===== src/rtl/audio_avg_filter_pkg.sv =====
// Shared defaults, channel count and FSM encoding for the audio moving-average filter.
package audio_avg_filter_pkg;
  localparam int DATA_W_DEF = 24;
  localparam int LOG2_N_DEF = 3;
  localparam int SUM_W_DEF  = DATA_W_DEF + LOG2_N_DEF;
  localparam int NUM_CH     = 2;  // 0 = left, 1 = right

  typedef enum logic [2:0] {
    IDLE,
    CAPTURE,
    UPDATE,
    WAIT_WR,
    WRITE
  } state_t;
endpackage


===== src/rtl/audio_avg_filter_if.sv =====
// Codec-side stream handshake: ADC pop on the read side, DAC push on the write side.
interface audio_avg_filter_if
  import audio_avg_filter_pkg::*;
#(
  parameter int DATA_W = DATA_W_DEF
);
  logic              read_ready;
  logic              write_ready;
  logic [DATA_W-1:0] readdata_left;
  logic [DATA_W-1:0] readdata_right;
  logic              read;
  logic              write;
  logic [DATA_W-1:0] writedata_left;
  logic [DATA_W-1:0] writedata_right;

  modport master (
    input  read_ready, write_ready, readdata_left, readdata_right,
    output read, write, writedata_left, writedata_right
  );

  modport slave (
    output read_ready, write_ready, readdata_left, readdata_right,
    input  read, write, writedata_left, writedata_right
  );
endinterface


===== src/rtl/audio_avg_filter_avg_channel.sv =====
// One channel of the boxcar filter: delay line, running sum and output register.
module avg_channel
  import audio_avg_filter_pkg::*;
#(
  parameter int DATA_W = DATA_W_DEF,
  parameter int LOG2_N = LOG2_N_DEF
) (
  input  logic                     gclk,
  input  logic                     grst_n,
  input  logic                     upd,
  input  logic signed [DATA_W-1:0] sample,
  input  logic signed [DATA_W-1:0] load_val,
  output logic signed [DATA_W-1:0] avg_nxt,
  output logic signed [DATA_W-1:0] dout
);
  localparam int N     = 1 << LOG2_N;
  localparam int SUM_W = DATA_W + LOG2_N;

  logic [N-1:0][DATA_W-1:0] dly;
  logic signed [SUM_W-1:0]  sum, sum_nxt;

  // Sum is LOG2_N bits wider than a sample, so N full-scale samples never wrap.
  assign sum_nxt = sum + SUM_W'(sample) - SUM_W'($signed(dly[N-1]));
  assign avg_nxt = DATA_W'(sum_nxt >>> LOG2_N);

  always_ff @(posedge gclk or negedge grst_n) begin
    if (!grst_n) begin
      dly  <= '0;
      sum  <= '0;
      dout <= '0;
    end else if (upd) begin
      dly  <= {dly[N-2:0], sample};
      sum  <= sum_nxt;
      dout <= load_val;
    end
  end
endmodule


===== src/rtl/audio_avg_filter.sv =====
// Codec pass-through stage: pop a stereo pair, boxcar-average each channel, push it back.
module audio_avg_filter
  import audio_avg_filter_pkg::*;
#(
  parameter int DATA_W = DATA_W_DEF,
  parameter int LOG2_N = LOG2_N_DEF
) (
  input  logic                CLOCK_50,
  input  logic                resetn,
  input  logic                enable,
  audio_avg_filter_if.master  codec
);
  state_t state, state_nxt;

  logic [NUM_CH-1:0][DATA_W-1:0] rd, cap, avg, ld, wd;

  assign rd[0] = codec.readdata_left;
  assign rd[1] = codec.readdata_right;

  always_ff @(posedge CLOCK_50 or negedge resetn) begin
    if (!resetn) begin
      state <= IDLE;
      cap   <= '0;
    end else begin
      state <= state_nxt;
      if (state == CAPTURE) cap <= rd;
    end
  end

  always_comb begin
    state_nxt   = state;
    codec.read  = 1'b0;
    codec.write = 1'b0;
    case (state)
      IDLE:    if (codec.read_ready) state_nxt = CAPTURE;
      CAPTURE: begin
        codec.read = 1'b1;
        state_nxt  = UPDATE;
      end
      UPDATE:  state_nxt = WAIT_WR;
      WAIT_WR: if (codec.write_ready) state_nxt = WRITE;
      WRITE:   begin
        codec.write = 1'b1;
        state_nxt   = IDLE;
      end
      default: state_nxt = IDLE;
    endcase
  end

  for (genvar ch = 0; ch < NUM_CH; ch++) begin : g_ch
    // Bypass only picks what the output register loads; history keeps running.
    assign ld[ch] = enable ? avg[ch] : cap[ch];

    avg_channel #(.DATA_W(DATA_W), .LOG2_N(LOG2_N)) u_ch (
      .gclk     (CLOCK_50),
      .grst_n   (resetn),
      .upd      (state == UPDATE),
      .sample   (cap[ch]),
      .load_val (ld[ch]),
      .avg_nxt  (avg[ch]),
      .dout     (wd[ch])
    );
  end

  assign codec.writedata_left  = wd[0];
  assign codec.writedata_right = wd[1];
endmodule


===== src/flat_wrapper.sv =====
// flat-port wrapper written by rule: the top's interface ports become plain ports
module audio_avg_filter_flat import audio_avg_filter_pkg::*;
#(
  parameter int DATA_W = DATA_W_DEF,
  parameter int LOG2_N = LOG2_N_DEF
)
  (CLOCK_50, resetn, enable, codec_read_ready, codec_write_ready, codec_readdata_left, codec_readdata_right, codec_read, codec_write, codec_writedata_left, codec_writedata_right);
  audio_avg_filter_if #(.DATA_W(DATA_W)) codec_i ();
  input  logic CLOCK_50;
  input  logic resetn;
  input  logic enable;
  input wire logic [$bits(codec_i.read_ready)-1:0] codec_read_ready;
  input wire logic [$bits(codec_i.write_ready)-1:0] codec_write_ready;
  input wire logic [$bits(codec_i.readdata_left)-1:0] codec_readdata_left;
  input wire logic [$bits(codec_i.readdata_right)-1:0] codec_readdata_right;
  output wire logic [$bits(codec_i.read)-1:0] codec_read;
  output wire logic [$bits(codec_i.write)-1:0] codec_write;
  output wire logic [$bits(codec_i.writedata_left)-1:0] codec_writedata_left;
  output wire logic [$bits(codec_i.writedata_right)-1:0] codec_writedata_right;
  assign codec_i.read_ready = codec_read_ready;
  assign codec_i.write_ready = codec_write_ready;
  assign codec_i.readdata_left = codec_readdata_left;
  assign codec_i.readdata_right = codec_readdata_right;
  assign codec_read = codec_i.read;
  assign codec_write = codec_i.write;
  assign codec_writedata_left = codec_i.writedata_left;
  assign codec_writedata_right = codec_i.writedata_right;
  audio_avg_filter #(.DATA_W(DATA_W), .LOG2_N(LOG2_N)) u_core (.CLOCK_50(CLOCK_50), .resetn(resetn), .enable(enable), .codec(codec_i));
endmodule

===== config.mk =====
export PLATFORM = asap7
export DESIGN_NAME = audio_avg_filter_flat
export DESIGN_NICKNAME = d
export VERILOG_FILES = /design/src/rtl/audio_avg_filter_pkg.sv /design/src/rtl/audio_avg_filter_if.sv /design/src/rtl/audio_avg_filter_avg_channel.sv /design/src/rtl/audio_avg_filter.sv /design/src/flat_wrapper.sv
export SDC_FILE = /design/constraint.sdc
export NUM_CORES = 1
export LEC_CHECK = 0
export ABC_AREA = 1
export ABC_CLOCK_PERIOD_IN_PS = 630
export BUFFER_PORTS_ARGS = -buffer_cell BUFx2_ASAP7_75t_R
export CAP_MARGIN = 20
export CORE_MARGIN = 1
export CORE_UTILIZATION = 50
export CORNER = TC
export DETAILED_ROUTE_END_ITERATION = 10
export HOLD_SLACK_MARGIN = 12.0
export PLACE_DENSITY_LB_ADDON = 0.25
export SYNTH_ARGS = -nofsm -noshare
export SYNTH_HDL_FRONTEND = slang
export SYNTH_HIERARCHICAL = 1
export SYNTH_MINIMUM_KEEP_SIZE = 0
export SYNTH_SLANG_ARGS = --single-unit

===== constraint.sdc =====
# times in ps, capacitances in fF
create_clock -name CLOCK_50 -period 630 [get_ports CLOCK_50]
set_input_delay 0 -clock CLOCK_50 [delete_from_list [all_inputs] [get_ports CLOCK_50]]
set_output_delay 0 -clock CLOCK_50 [all_outputs]
set_load 1 [all_outputs]

# [Yosys cells after proc, flatten, opt, wreduce, memory -nomap -nowiden]
# Index checks and enable logic that the tools add are counted.
[word_totals] reg_bits=537 latchBits=0 ram_bits=0 romBits=0 input_bits=53 output_inout_bits=50 word_cells=42 memories=0
[classes] n_addsub=4 mul=0 n_div=0 magnitude_cmp=0 eq_ne=6 shifts=0 mux=7 bitwise=0 n_reduce_logical=2
[op_table] operator="adder 27 x 24 -> 27 bit" count=2
[op_table] operator="subtractor 27 x 24 -> 27 bit" count=2
[op_table] operator="two-way mux 24 bit" count=2
[op_table] operator="one-hot mux 3 bit (4 select lines)" count=1
[op_table] operator="== test 3 x 2 -> 1 bit (second input constant)" count=2
[op_table] operator="two-way mux 3 bit" count=2
[op_table] operator="!= test 2 bit (second input constant)" count=2
[op_table] operator="== test 3 x 1 -> 1 bit (second input constant)" count=1
[op_table] operator="== test 3 bit (second input constant)" count=1
[op_table] operator="zero test 3 bit" count=1
[op_table] operator="two-way mux 1 bit" count=2
[op_table] operator="AND reduction 2 bit" count=1

# [Longest topological paths before layout]
# Gate-level depths: netlist (run 1).
[depth] word_depth=3 mapped_depth=17 mapped_depth_nobuf=16

# [Modules after synthesis]
# Netlist (run 1), hierarchy kept.
[by_module_without_submodules] module="avg_channel" instances=2 cells_each=1281 area_each_um2=182.512 seq_area_each_um2=92.116
[by_module_without_submodules] module="audio_avg_filter" instances=1 cells_each=384 area_each_um2=47.545 seq_area_each_um2=19.333

# [Worst setup path after synthesis (run 1)]
# Ideal clock, no wire load.
[synth_timing] kind="reg2reg" start="register u_core/cap[25] (netlist bit)" end="register u_core.g_ch[1].u_ch.dout[23]" setup_ps=19.1 arrival_time_ps=432.4 t_required_ps=610.9 path_slack_ps=178.5 path_stages_with_launch=17 path_buffers=1 synth_period_minus_slack_ps=451.5 path_cell_list="DFFASRHQNx1 > INVx1 > INVx1 > FAx1 > INVx1 > FAx1 > INVx1 > NOR3x1 > OAI21x1 > OAI21x1 > NAND2x1 > NAND2x1 > XOR2x2 > INVx1 > BUFx2 > AO21x1 > AO21x1"
[synth_lines] element="start: declaration" line_no="audio_avg_filter.sv:15" text="logic [NUM_CH-1:0][DATA_W-1:0] rd, cap, avg, ld, wd;"
[synth_lines] element="start signal: assignment" line_no="audio_avg_filter.sv:26" text="if (state == CAPTURE) cap <= rd;"
[synth_lines] element="end signal: assignment" line_no="audio_avg_filter_avg_channel.sv:34" text="dout <= load_val;"
[synth_lines] element="end: declaration" line_no="audio_avg_filter_avg_channel.sv:14" text="output logic signed [DATA_W-1:0] dout"

==> qor.txt, run 1 <==
WS Path Type: reg -> reg
CTS Root Cell: BUFx8
Core area: 821 um2
Total Wirelength: 7680 um
H-tree depth: 1
Worst Tran Pin Value: 294 ps
DR WL M4: 535 um
Gpl congestion: 0.590
Final hold vios: 0
Die Ht: 30.7 um
TritonCTS Buffers: 30
Post-route clock period utilization: 0.760
Setup Viol. Count Final: 0
IO Count: 103
Area leader, netlist: DFFASRHQNx1
Crit end category: register
Top cell type's share of synthesized area: 0.493
Fraction of registers with async set/reset: 1.00
# Post-CTS Setup Buffers: 0
Initial Util: 0.503
Share of layout cells above drive strength 1: 0.210
Post-synth cell types: 33
Worst-case reg-to-reg path depth: 15
First-pass GRT wire length: 12400 um
Nets: 3912
Avg Cell Area, Syn: 0.140 um2
Fillers: 4281
First-pass iteration count of the detailed router: 4
Final setup margin: 151 ps
F_max: 2.09 GHz
CP Max Fanout: 3
Die span in x: 30.7 um
Via density: 6.41
Routed Antenna Nets: 0
M3 wire len: 4130 um
CP Data Required Time: 715 ps
Worst-path clk slew: 19 ps
TNS Setup: 0 ps
Clock Skew: 12.1 ps
Avg WL per Cell: 1.87 um
Rows: 106
HPWL Detailed: 5100 um
Critical Path Source Type: register
Vias in the first global route: 24400
Dpl ws: 154 ps
Synth area leaders: DFFASRHQNx1 (49%), NOR2x1 (12%), AO21x1 (11%), INVx1 (5.2%), OAI21x1 (4.3%)
M2 wire length: 2850 um
RSZ-0062 raised after global routing: false
Top_reg_cell synth: DFFASRHQNx1
Critical Path Start: u_core/cap[25]
DRC viols: 0
Max_slew headroom: 0.0803
Die footprint: 944 um2
Yosys reg bits: 537
Crit Reg-Reg Startpoint: u_core/cap[25]
Synthesis-to-layout area growth: 16.4%
Total clock sinks: 537
Clock latency on the worst-skew pair: 106 ps
Mapped Cells: 2946
Post-Syn Area: 413 um2
Outcome: completed
Number of buffers inserted by port buffering: 102
Pins Over Slew Limit: 0
Largest net degree at the start of global routing: 140
YS warnings: 35
Worst Hold Class: in -> async
Initial DRC Count: 739
Via count: 26200
Arrival time worst endpoint: 564 ps
Max cap viols: 0
Grt ovf: 0
Crit path time final: 479 ps
Antenna cells: 0
Total GRT Usage: 0.0996
Sequential area share after synthesis: 0.493
CTS Buffer Depth: 3
CTS tree: built
## cells in the final DEF, fill, tap and decap left out, types with 2 or more instances in the layout
| cell | instances |
|---|---|
| TIEHIx1 | 537 |
| XOR2x1 | 6 |
| DFFASRHQNx1 | 537 |
| BUFx8 | 9 |
| OR2x2 | 10 |
| BUFx10 | 9 |
| INVx4 | 8 |
| BUFx16f | 27 |
| NOR3x1 | 2 |
| OR4x1 | 2 |
| INVx5 | 3 |
| AO21x1 | 520 |
| XOR2x2 | 80 |
| INVx1 | 487 |
| OR3x1 | 4 |
| INVx2 | 21 |
| BUFx3 | 8 |
| AO21x2 | 8 |
| CKINVDCx6p67 | 2 |
| MAJx2 | 12 |
| BUFx6f | 9 |
| NOR2x1 | 543 |
| OAI22x1 | 3 |
| FAx1 | 52 |
| NOR2x2 | 3 |
| NAND2x1 | 79 |
| NAND3x1 | 4 |
| INVx3 | 12 |
| OAI21x1 | 152 |
| AOI21x1 | 94 |
| BUFx2 | 450 |
| XNOR2x2 | 12 |
| OA21x2 | 6 |
| NAND2x2 | 6 |
| AND2x2 | 106 |
## critical path: stages (launching register included)
cell and delay [ps]:
DFFASRHQNx1 65, INVx1 24, INVx1 18, FAx1 83, INVx1 32, FAx1 31, INVx1 26, NOR3x1 22
OAI21x1 28, NOR2x1 24, OAI21x1 17, NAND2x1 12, XOR2x2 30, INVx1 9, AO21x1 18, AO21x1 18
## final timing paths
path,slack [ps],to
hold reg to reg,56,u_core/g_ch[1].u_ch/dly[142]
hold / removal,18,u_core/g_ch[0].u_ch/dly[97]
setup / recovery,151,u_core/g_ch[1].u_ch/dout[19]
max in group asynchronous,459,u_core/g_ch[0].u_ch/sum[9]
setup reg to reg,151,u_core/g_ch[1].u_ch/dout[19]
min in group CLOCK_50,19,u_core/cap[3]
## cell families (layout without fill, tap and decap cells)
group / count (synthesis) / in the layout / synth area share
AOI/OAI and AO/OA: 783 / 783 / 0.184
xor gates and xnor gates: 98 / 98 / 0.0383
adders and majority gates: 64 / 64 / 0.0295
buffers and inverters: 699 / 1049 / 0.0897
DFF: 537 / 537 / 0.493
other: 3 / 537 / 0.000318
and+or+nand+nor: 762 / 762 / 0.164
## per-stage QoR
stage	std cells	utilization	hold slack [ps]	instance area [um2]
2_1_floorplan	3480	-	-21.2	436
3_3_place_gp	3688	0.537	16.4	441
3_5_place_dp	3688	0.537	16.6	441
4_1_cts	4095	0.584	12.3	480
5_1_grt	4096	0.585	13.5	480
6_report	4096	0.585	18.3	480
## cells in the mapped netlist (all sizes together), types with 3 or more instances
cell,instances
AND2,106
BUF,182
NOR2,546
XNOR2,12
OR3,4
OR2,10
NAND3,4
NOR3,3
OAI22,3
AO21,528
TIEHI,3
XOR2,86
OAI21,152
OA21,6
INV,517
AOI21,94
DFFASRHQN,537
NAND2,85
MAJ,12
FA,52
## cell type report
| cell class | instances | area, um2 | share of cell area |
|---|---|---|---|
| sequential | 537 | 204 | 0.424 |
| multi-input combinational | 1707 | 172 | 0.358 |
| timing repair buffer | 477 | 37.0 | 0.0771 |
| tie | 537 | 23.5 | 0.0489 |
| inverter | 517 | 23.2 | 0.0483 |
| clock buffer | 36 | 10.3 | 0.0215 |
| tap | 266 | 7.76 | 0.0162 |
| clock inverter | 19 | 2.81 | 0.00586 |
## state kept, by name, summed over array words and instances, names as in the netlist
register               count
u_core/cap                48
u_core/g_ch.u_ch/dly     384
u_core/g_ch.u_ch/dout     48
u_core/g_ch.u_ch/sum      54
u_core/state               3
## timing repair
item,CTS,global route
hold buffers,352,0
endpoints found under the hold margin,617,0
endpoints found under the setup margin,0,0
## layer usage
| metal | global-route usage | vias up | part of all wire |
|---|---|---|---|
| M7 | 0 | - | 0 |
| M2 | 0.235 | 14900 | 0.37 |
| M3 | 0.221 | 1137 | 0.54 |
| M6 | 0 | 0 | 0 |
| M5 | 0.0148 | 0 | 0.021 |
| M4 | 0.0133 | 133 | 0.070 |
| M1 | - | 10000 | - |
Power of run 1 is left out: the tool's default activity adds up to more than one toggle a clock period on the data nets, which glitch-free logic cannot reach.
==> inputs of run 2 (changes only) <==
- ABC_AREA: 1 -> 0
- ABC_CLOCK_PERIOD_IN_PS: 630 -> 480
- clock period: 630 -> 480 ps (I/O delays scaled with it)
==> run 2 against run 1 <==
The flow now finishes with violations (setup timing). Worst setup slack worse by 170 ps. Flip-flop and latch count unchanged. Sequential share of layout area down 2.1 points. Die area grew 1.4%. Hold slack improved by 0.80 ps.
==> qor.txt, run 2 <==
Synth cell count leaders: DFFASRHQNx1 (537), NAND2x1 (390), OA21x2 (376), INVx1 (357), AO21x1 (252)
M2 wire length: 2950 um (+3.8%)
Final setup margin: -16.4 ps (-168 ps)
DRC viols: 0 (unchanged)
Area leader, netlist: DFFASRHQNx1
Most common cell in the netlist: DFFASRHQNx1
Final instance area: 505 um2 (+5.2%)
Start point of the worst hold path: codec_readdata_left[17]
Regs by FF count: u_core/g_ch.u_ch/dly: 384 flops, u_core/g_ch.u_ch/sum: 54 flops
Gpl congestion: 0.610 (+3.4%)
Max_slew headroom: 0.264 (+0.184)
Nets: 4031 (+3.0%)
Avg Cell Area, Syn: 0.146 um2 (+4.6%)
Die footprint: 958 um2 (+1.4%)
HPWL Detailed: 6010 um (+18%)
Total GRT Usage: 0.108 (+0.00842)
Crit path time final: 496 ps (+17.8 ps)
Crit Reg-Reg Startpoint: u_core/cap[25]
Initial DRC Count: 890 (+20%)
Total Wirelength: 8820 um (+15%)
Synthesis-to-layout area growth: 20.6%
Largest net degree at the start of global routing: 206 (+47%)
F_max: 2.01 GHz (-3.6%)
IO Count: 103 (unchanged)
Post-Syn Area: 419 um2 (+1.5%)
Initial Util: 0.507 (+0.00395)
Most frequent cells in the layout: DFFASRHQNx1 (537), TIEHIx1 (537), NAND2x1 (386)
Vias in the first global route: 26800 (+10%)
Outcome: finished, violations left
Clock Skew: 12.0 ps (-0.113 ps)
Via density: 6.93 (+8.1%)
Core area: 827 um2 (+0.75%)
Fin cells: 4214 (+2.9%)
Setup Viol. Count Final: 16 (+16)
CP Max Fanout: 4 (+1)
DR WL M4: 674 um (+26%)
Dpl ws: -36.7 ps (-191 ps)
Post-route clock period utilization: 1.03 (+0.275)
Failing checks: setup timing
Critical Path Source Type: register
Fraction of registers with async set/reset: 1.00 (unchanged)
Rows: 106 (unchanged)
WS Path Type: reg -> reg
Die Ht: 30.9 um (+0.72%)
Xor-xnor portion of the synthesized cell area: 0.0422 (+0.00394)
Clock latency on the worst-skew pair: 102 ps (-4 ps)
Yosys reg bits: 537 (unchanged)
First-pass GRT wire length: 13800 um (+11%)
Die span in x: 30.9 um (+0.72%)
H-tree depth: 1 (unchanged)
CTS Buffer Depth: 3 (unchanged)
Routed Antenna Nets: 0 (unchanged)
Worst Hold Class: in -> reg
RSZ-0062 raised after global routing: true
Number of buffers inserted by port buffering: 102 (unchanged)
Post-synth cell types: 47 (+42%)
Placed instance count: 3782 (+2.5%)
Compound-Gate Fraction of Synth Area: 0.188 (+0.00332)
Critical Path Start: u_core/cap[25]
Largest family of logic cells by synthesized area: compound AO/OA/AOI/OAI gates
Crit end category: register
Avg WL per Cell: 2.09 um (+12%)
Via count: 29200 (+11%)
Max FFs per register: 384 (unchanged)
Simple-Gate Fraction of Synth Area: 0.178 (+0.0135)
CTS tree: built
Top_reg_cell synth: DFFASRHQNx1
Grt ovf: 0 (unchanged)
M3 wire len: 4920 um (+19%)
Arrival time worst endpoint: 591 ps (+27 ps)
YS warnings: 35 (unchanged)
Top cell type's share of synthesized area: 0.486 (-0.00750)
Share of layout cells above drive strength 1: 0.381 (+0.170)
TritonCTS Buffers: 28 (-6.7%)
Antenna cells: 0 (unchanged)
Most flop-heavy register: u_core/g_ch.u_ch/dly
Max cap viols: 0 (unchanged)
Worst-path clk slew: 21 ps (about the same)
CP Data Required Time: 574 ps (-141 ps)
First-pass iteration count of the detailed router: 4 (unchanged)
Placed inst area: 463 um2 (+5.1%)
Area share of fa/ha/maj cells after synthesis: 0.0329 (+0.00331)
Worst Tran Pin Value: 235 ps (-58.9 ps)
Synth area leaders: DFFASRHQNx1 (49%), OA21x2 (9.2%), NAND2x1 (8.1%), AO21x1 (5.3%), INVx1 (3.7%)
Total clock sinks: 537 (unchanged)
Sequential area share after synthesis: 0.486 (-0.00750)
Pins Over Slew Limit: 0 (unchanged)
Final hold vios: 0 (unchanged)
Mapped Cells: 2860 (-2.9%)
CTS Root Cell: BUFx8
## run 2: cell types whose count changed in the layout (fill, tap and decap cells not counted), sizes merged, moves of 68 or more
cell   previous run  this run
BUF             513       731
OA21              6       376
AO21            528       258
OAI21           152        10
AND4              1        69
INV             532       378
NOR2            546       123
NAND2            85       390
## run 2: final cells by class
class / instances / area, um2
fill: 4082 / 322
sequential: 537 / 204
multi-input combinational: 1765 / 185
timing repair buffer: 698 / 57.9
tie: 537 / 23.5
inverter: 359 / 16.0
clock buffer: 33 / 9.52
tap: 266 / 7.76
clock inverter: 19 / 1.78
## run 2: repair_timing
item,4_1_cts,5_1_grt
setup buffers,48,51
endpoints found under the hold margin,595,2
pin swaps,39,90
hold buffers,278,2
setup endpoints to repair,38,37
gates cloned,0,0
## run 2: path summary, 6_finish.rpt
path	to	slack, ps	cells after the start
max	u_core/g_ch[1].u_ch/dout[21]	-16	15
min	u_core/cap[17]	19	8
max reg2reg	u_core/g_ch[1].u_ch/dout[21]	-16	15
min reg2reg	u_core/g_ch[0].u_ch/dly[44]	60	1
max in group asynchronous	u_core/g_ch[0].u_ch/sum[15]	277	8
min in group asynchronous	u_core/g_ch[0].u_ch/dly[61]	20	7
## run 2: metal layers
layer	global-route usage	share of wire
M7	0	0
M6	0	0
M5	0.0196	0.030
M4	0.0150	0.076
M3	0.250	0.56
M2	0.238	0.33
## run 2: through the flow
step           hold slack [ps]  setup TNS, ps   util
6_report                  19.1           -101  0.611
5_1_grt                   14.2           -417  0.611
4_1_cts                   12.1          -71.1  0.604
3_5_place_dp              20.3           -643  0.560
3_3_place_gp              20.7           -407  0.560
2_1_floorplan            -21.2           -518      -
## run 2: worst max-delay path: stages, from the launching register on
cell and delay, ps:
DFFASRHQNx1 62, INVx1 19, INVx2 11, FAx1 62, INVx1 23, FAx1 26, MAJx2 34, MAJx2 29
AO221x2 42, AOI21x1 22, OA211x2 36, OA21x2 24, XNOR2x2 34, AO21x1 20, AND2x2 20, AO21x1 23
## run 2: cell families after synthesis
kind of cell	after synthesis
other	3
AND/OR/NAND/NOR	814
XOR/XNOR	110
adder cells (fa/ha/maj)	76
buffers and inverters	555
AO/OA/AOI/OAI	765
flip-flops	537
Power of run 2 is left out for the same reason.
==> inputs of run 3 (changes only) <==
- CAP_MARGIN: 20 -> not set
- MAX_ROUTING_LAYER: not set -> M5
==> run 3 against run 2 <==
The flow still finishes with violations (setup timing). Non-clock buffer count grew 6. Die area stayed put. Via count shrank 1.5%. Core utilization barely moved. Sequential share of layout area about the same. Clock skew increased by 0.99 ps. Global-route usage up 3.3 points. Count of clock-buffer cells in the layout up 4.
==> qor.txt, run 3 (synthesized netlist as in run 2, its figures left out) <==
Outcome: finished, violations left
Failing checks: setup timing
Antenna cells: 0 (unchanged)
Crit end category: register
Avg WL per Cell: 2.08 um (-0.46%)
Number of buffers inserted by port buffering: 102 (unchanged)
Max cap viols: 0 (unchanged)
Share of layout cells above drive strength 1: 0.382 (+0.00164)
CTS tree: built
Final hold vios: 0 (unchanged)
Max FFs per register: 384 (unchanged)
Worst Tran Pin Value: 296 ps (+60.6 ps)
Top Layer Used: M5
IO Count: 103 (unchanged)
Post-route clock period utilization: 1.04 (+0.00773)
Clock Skew: 13.0 ps (+0.994 ps)
Most flop-heavy register: u_core/g_ch.u_ch/dly
Worst-case reg-to-reg path depth: 15 (unchanged)
Arrival time worst endpoint: 593 ps (+2 ps)
TNS Setup: -161 ps (-60.1 ps)
F_max: 2.00 GHz (-0.74%)
Dpl ws: -33.7 ps (+3.05 ps)
Critical Path Start: u_core/cap[1]
Gpl congestion: 0.672 (+10%)
CTS Buffer Depth: 3 (unchanged)
Final setup margin: -20.1 ps (-3.71 ps)
DRC viols: 0 (unchanged)
Largest net degree at the start of global routing: 134 (-35%)
Via density: 6.82 (-1.6%)
Total Wirelength: 8790 um (-0.36%)
H-tree depth: 1 (unchanged)
Crit Reg-Reg Startpoint: u_core/cap[1]
Fillers: 4038 (-1.1%)
M2 wire length: 3010 um (+2.0%)
Crit Reg-Reg Endpoint: u_core/g_ch[0].u_ch/dout[21]
First-pass iteration count of the detailed router: 4 (unchanged)
R2R setup slack: -20 ps (-4 ps)
WS Path Type: reg -> reg
Sequential cell area: 204 um2 (unchanged)
Total GRT Usage: 0.141 (+0.0334)
DR WL M4: 641 um (-4.9%)
Setup Viol. Count Final: 17 (+1)
Vias in the first global route: 26800 (-0.21%)
HPWL Detailed: 6020 um (+0.11%)
Routed Antenna Nets: 0 (unchanged)
Initial Util: 0.507 (unchanged)
Worst-path clk slew: 22 ps (about the same)
TritonCTS Buffers: 28 (unchanged)
Critical Path Source Type: register
Most frequent cells in the layout: DFFASRHQNx1 (537), TIEHIx1 (537), NAND2x1 (386)
Pins Over Slew Limit: 0 (unchanged)
Grt ovf: 0 (unchanged)
RSZ-0062 raised after global routing: true
Max_slew headroom: 0.0749 (-0.189)
Worst Hold Class: in -> async
Crit path time final: 500 ps (+3.71 ps)
Nets: 4037 (+0.15%)
Multi-input gate area: 185 um2 (about the same)
Total clock sinks: 537 (unchanged)
Synthesis-to-layout area growth: 20.7% (about the same)
M3 wire len: 4870 um (-1.1%)
Die Ht: 30.9 um (unchanged)
Die footprint: 958 um2 (unchanged)
Regs by FF count: u_core/g_ch.u_ch/dly: 384 flops, u_core/g_ch.u_ch/sum: 54 flops
Initial DRC Count: 787 (-12%)
Clock latency on the worst-skew pair: 105 ps (+3 ps)
Die span in x: 30.9 um (unchanged)
Via count: 28800 (-1.5%)
CP Max Fanout: 3 (-1)
CP endpoint: u_core/g_ch[0].u_ch/dout[21]
CP Data Required Time: 573 ps (about the same)
Core area: 827 um2 (unchanged)
Rows: 106 (unchanged)
CTS Root Cell: BUFx8
First-pass GRT wire length: 13800 um (+0.24%)
## run 3: cell count changes in the layout (fill, tap and decap cells not counted), sizes merged
cell | previous run | this run
BUF | 731 | 741
INV | 378 | 372
## run 3: critical path: stages (launching register included)
cell	delay, ps
DFFASRHQNx1	67
INVx2	16
INVx2	10
FAx1	66
INVx1	25
FAx1	28
MAJx2	35
MAJx2	29
AO221x2	41
AOI21x1	20
OA211x2	33
OA21x2	22
XNOR2x2	34
AO21x1	20
AND2x2	20
AO21x1	22
## run 3: worst min path at each step
| stage | end | slack, ps | from | cells past startpoint |
|---|---|---|---|---|
| after global routing | u_core/cap[23] | 12 | codec_readdata_left[23] | 8 |
| after detailed placement | u_core/g_ch[1].u_ch/dly[118] | 15 | resetn | 1 |
| final | u_core/g_ch[1].u_ch/sum[0] | 10 | resetn | 7 |
| after floorplan | u_core/cap[0] | -21 | resetn | 0 |
| after CTS | u_core/cap[3] | 12 | codec_readdata_left[3] | 8 |
| after global placement | u_core/g_ch[1].u_ch/dly[92] | 15 | resetn | 1 |
## run 3: final cells by class
type,count,share of cell area
flip-flops and latches,537,0.403
multi-input cells,1765,0.367
repair buffers,704,0.114
tie cells,537,0.0465
inverters,359,0.0317
clock buffers,37,0.0205
well taps,266,0.0153
clock inverters,13,0.00234
## run 3: per-layer routing
layer / GRT usage / up-vias
M6: - / 0
M4: 0.0141 / 181
M7: - / -
M5: 0.0203 / 0
M3: 0.249 / 1477
M2: 0.241 / 16400
M1: - / 10700
## run 3: timing repair
| action | CTS | global route |
|---|---|---|
| setup buffers | 49 | 55 |
| hold buffers | 280 | 2 |
| pin swaps | 55 | 86 |
| setup endpoints to repair | 36 | 39 |
| hold endpoints to repair | 605 | 2 |
## run 3: metrics by stage
step           hold WS (ps)  cell area, um2  utilization  cells
5_1_grt                12.4             506        0.611   4218
4_1_cts                12.1             500        0.605   4164
2_1_floorplan         -21.2             443            -   3394
3_5_place_dp           15.4             463        0.561   3785
6_report               10.0             506        0.611   4218
3_3_place_gp           15.0             463        0.561   3785
Power of run 3 is left out for the same reason.
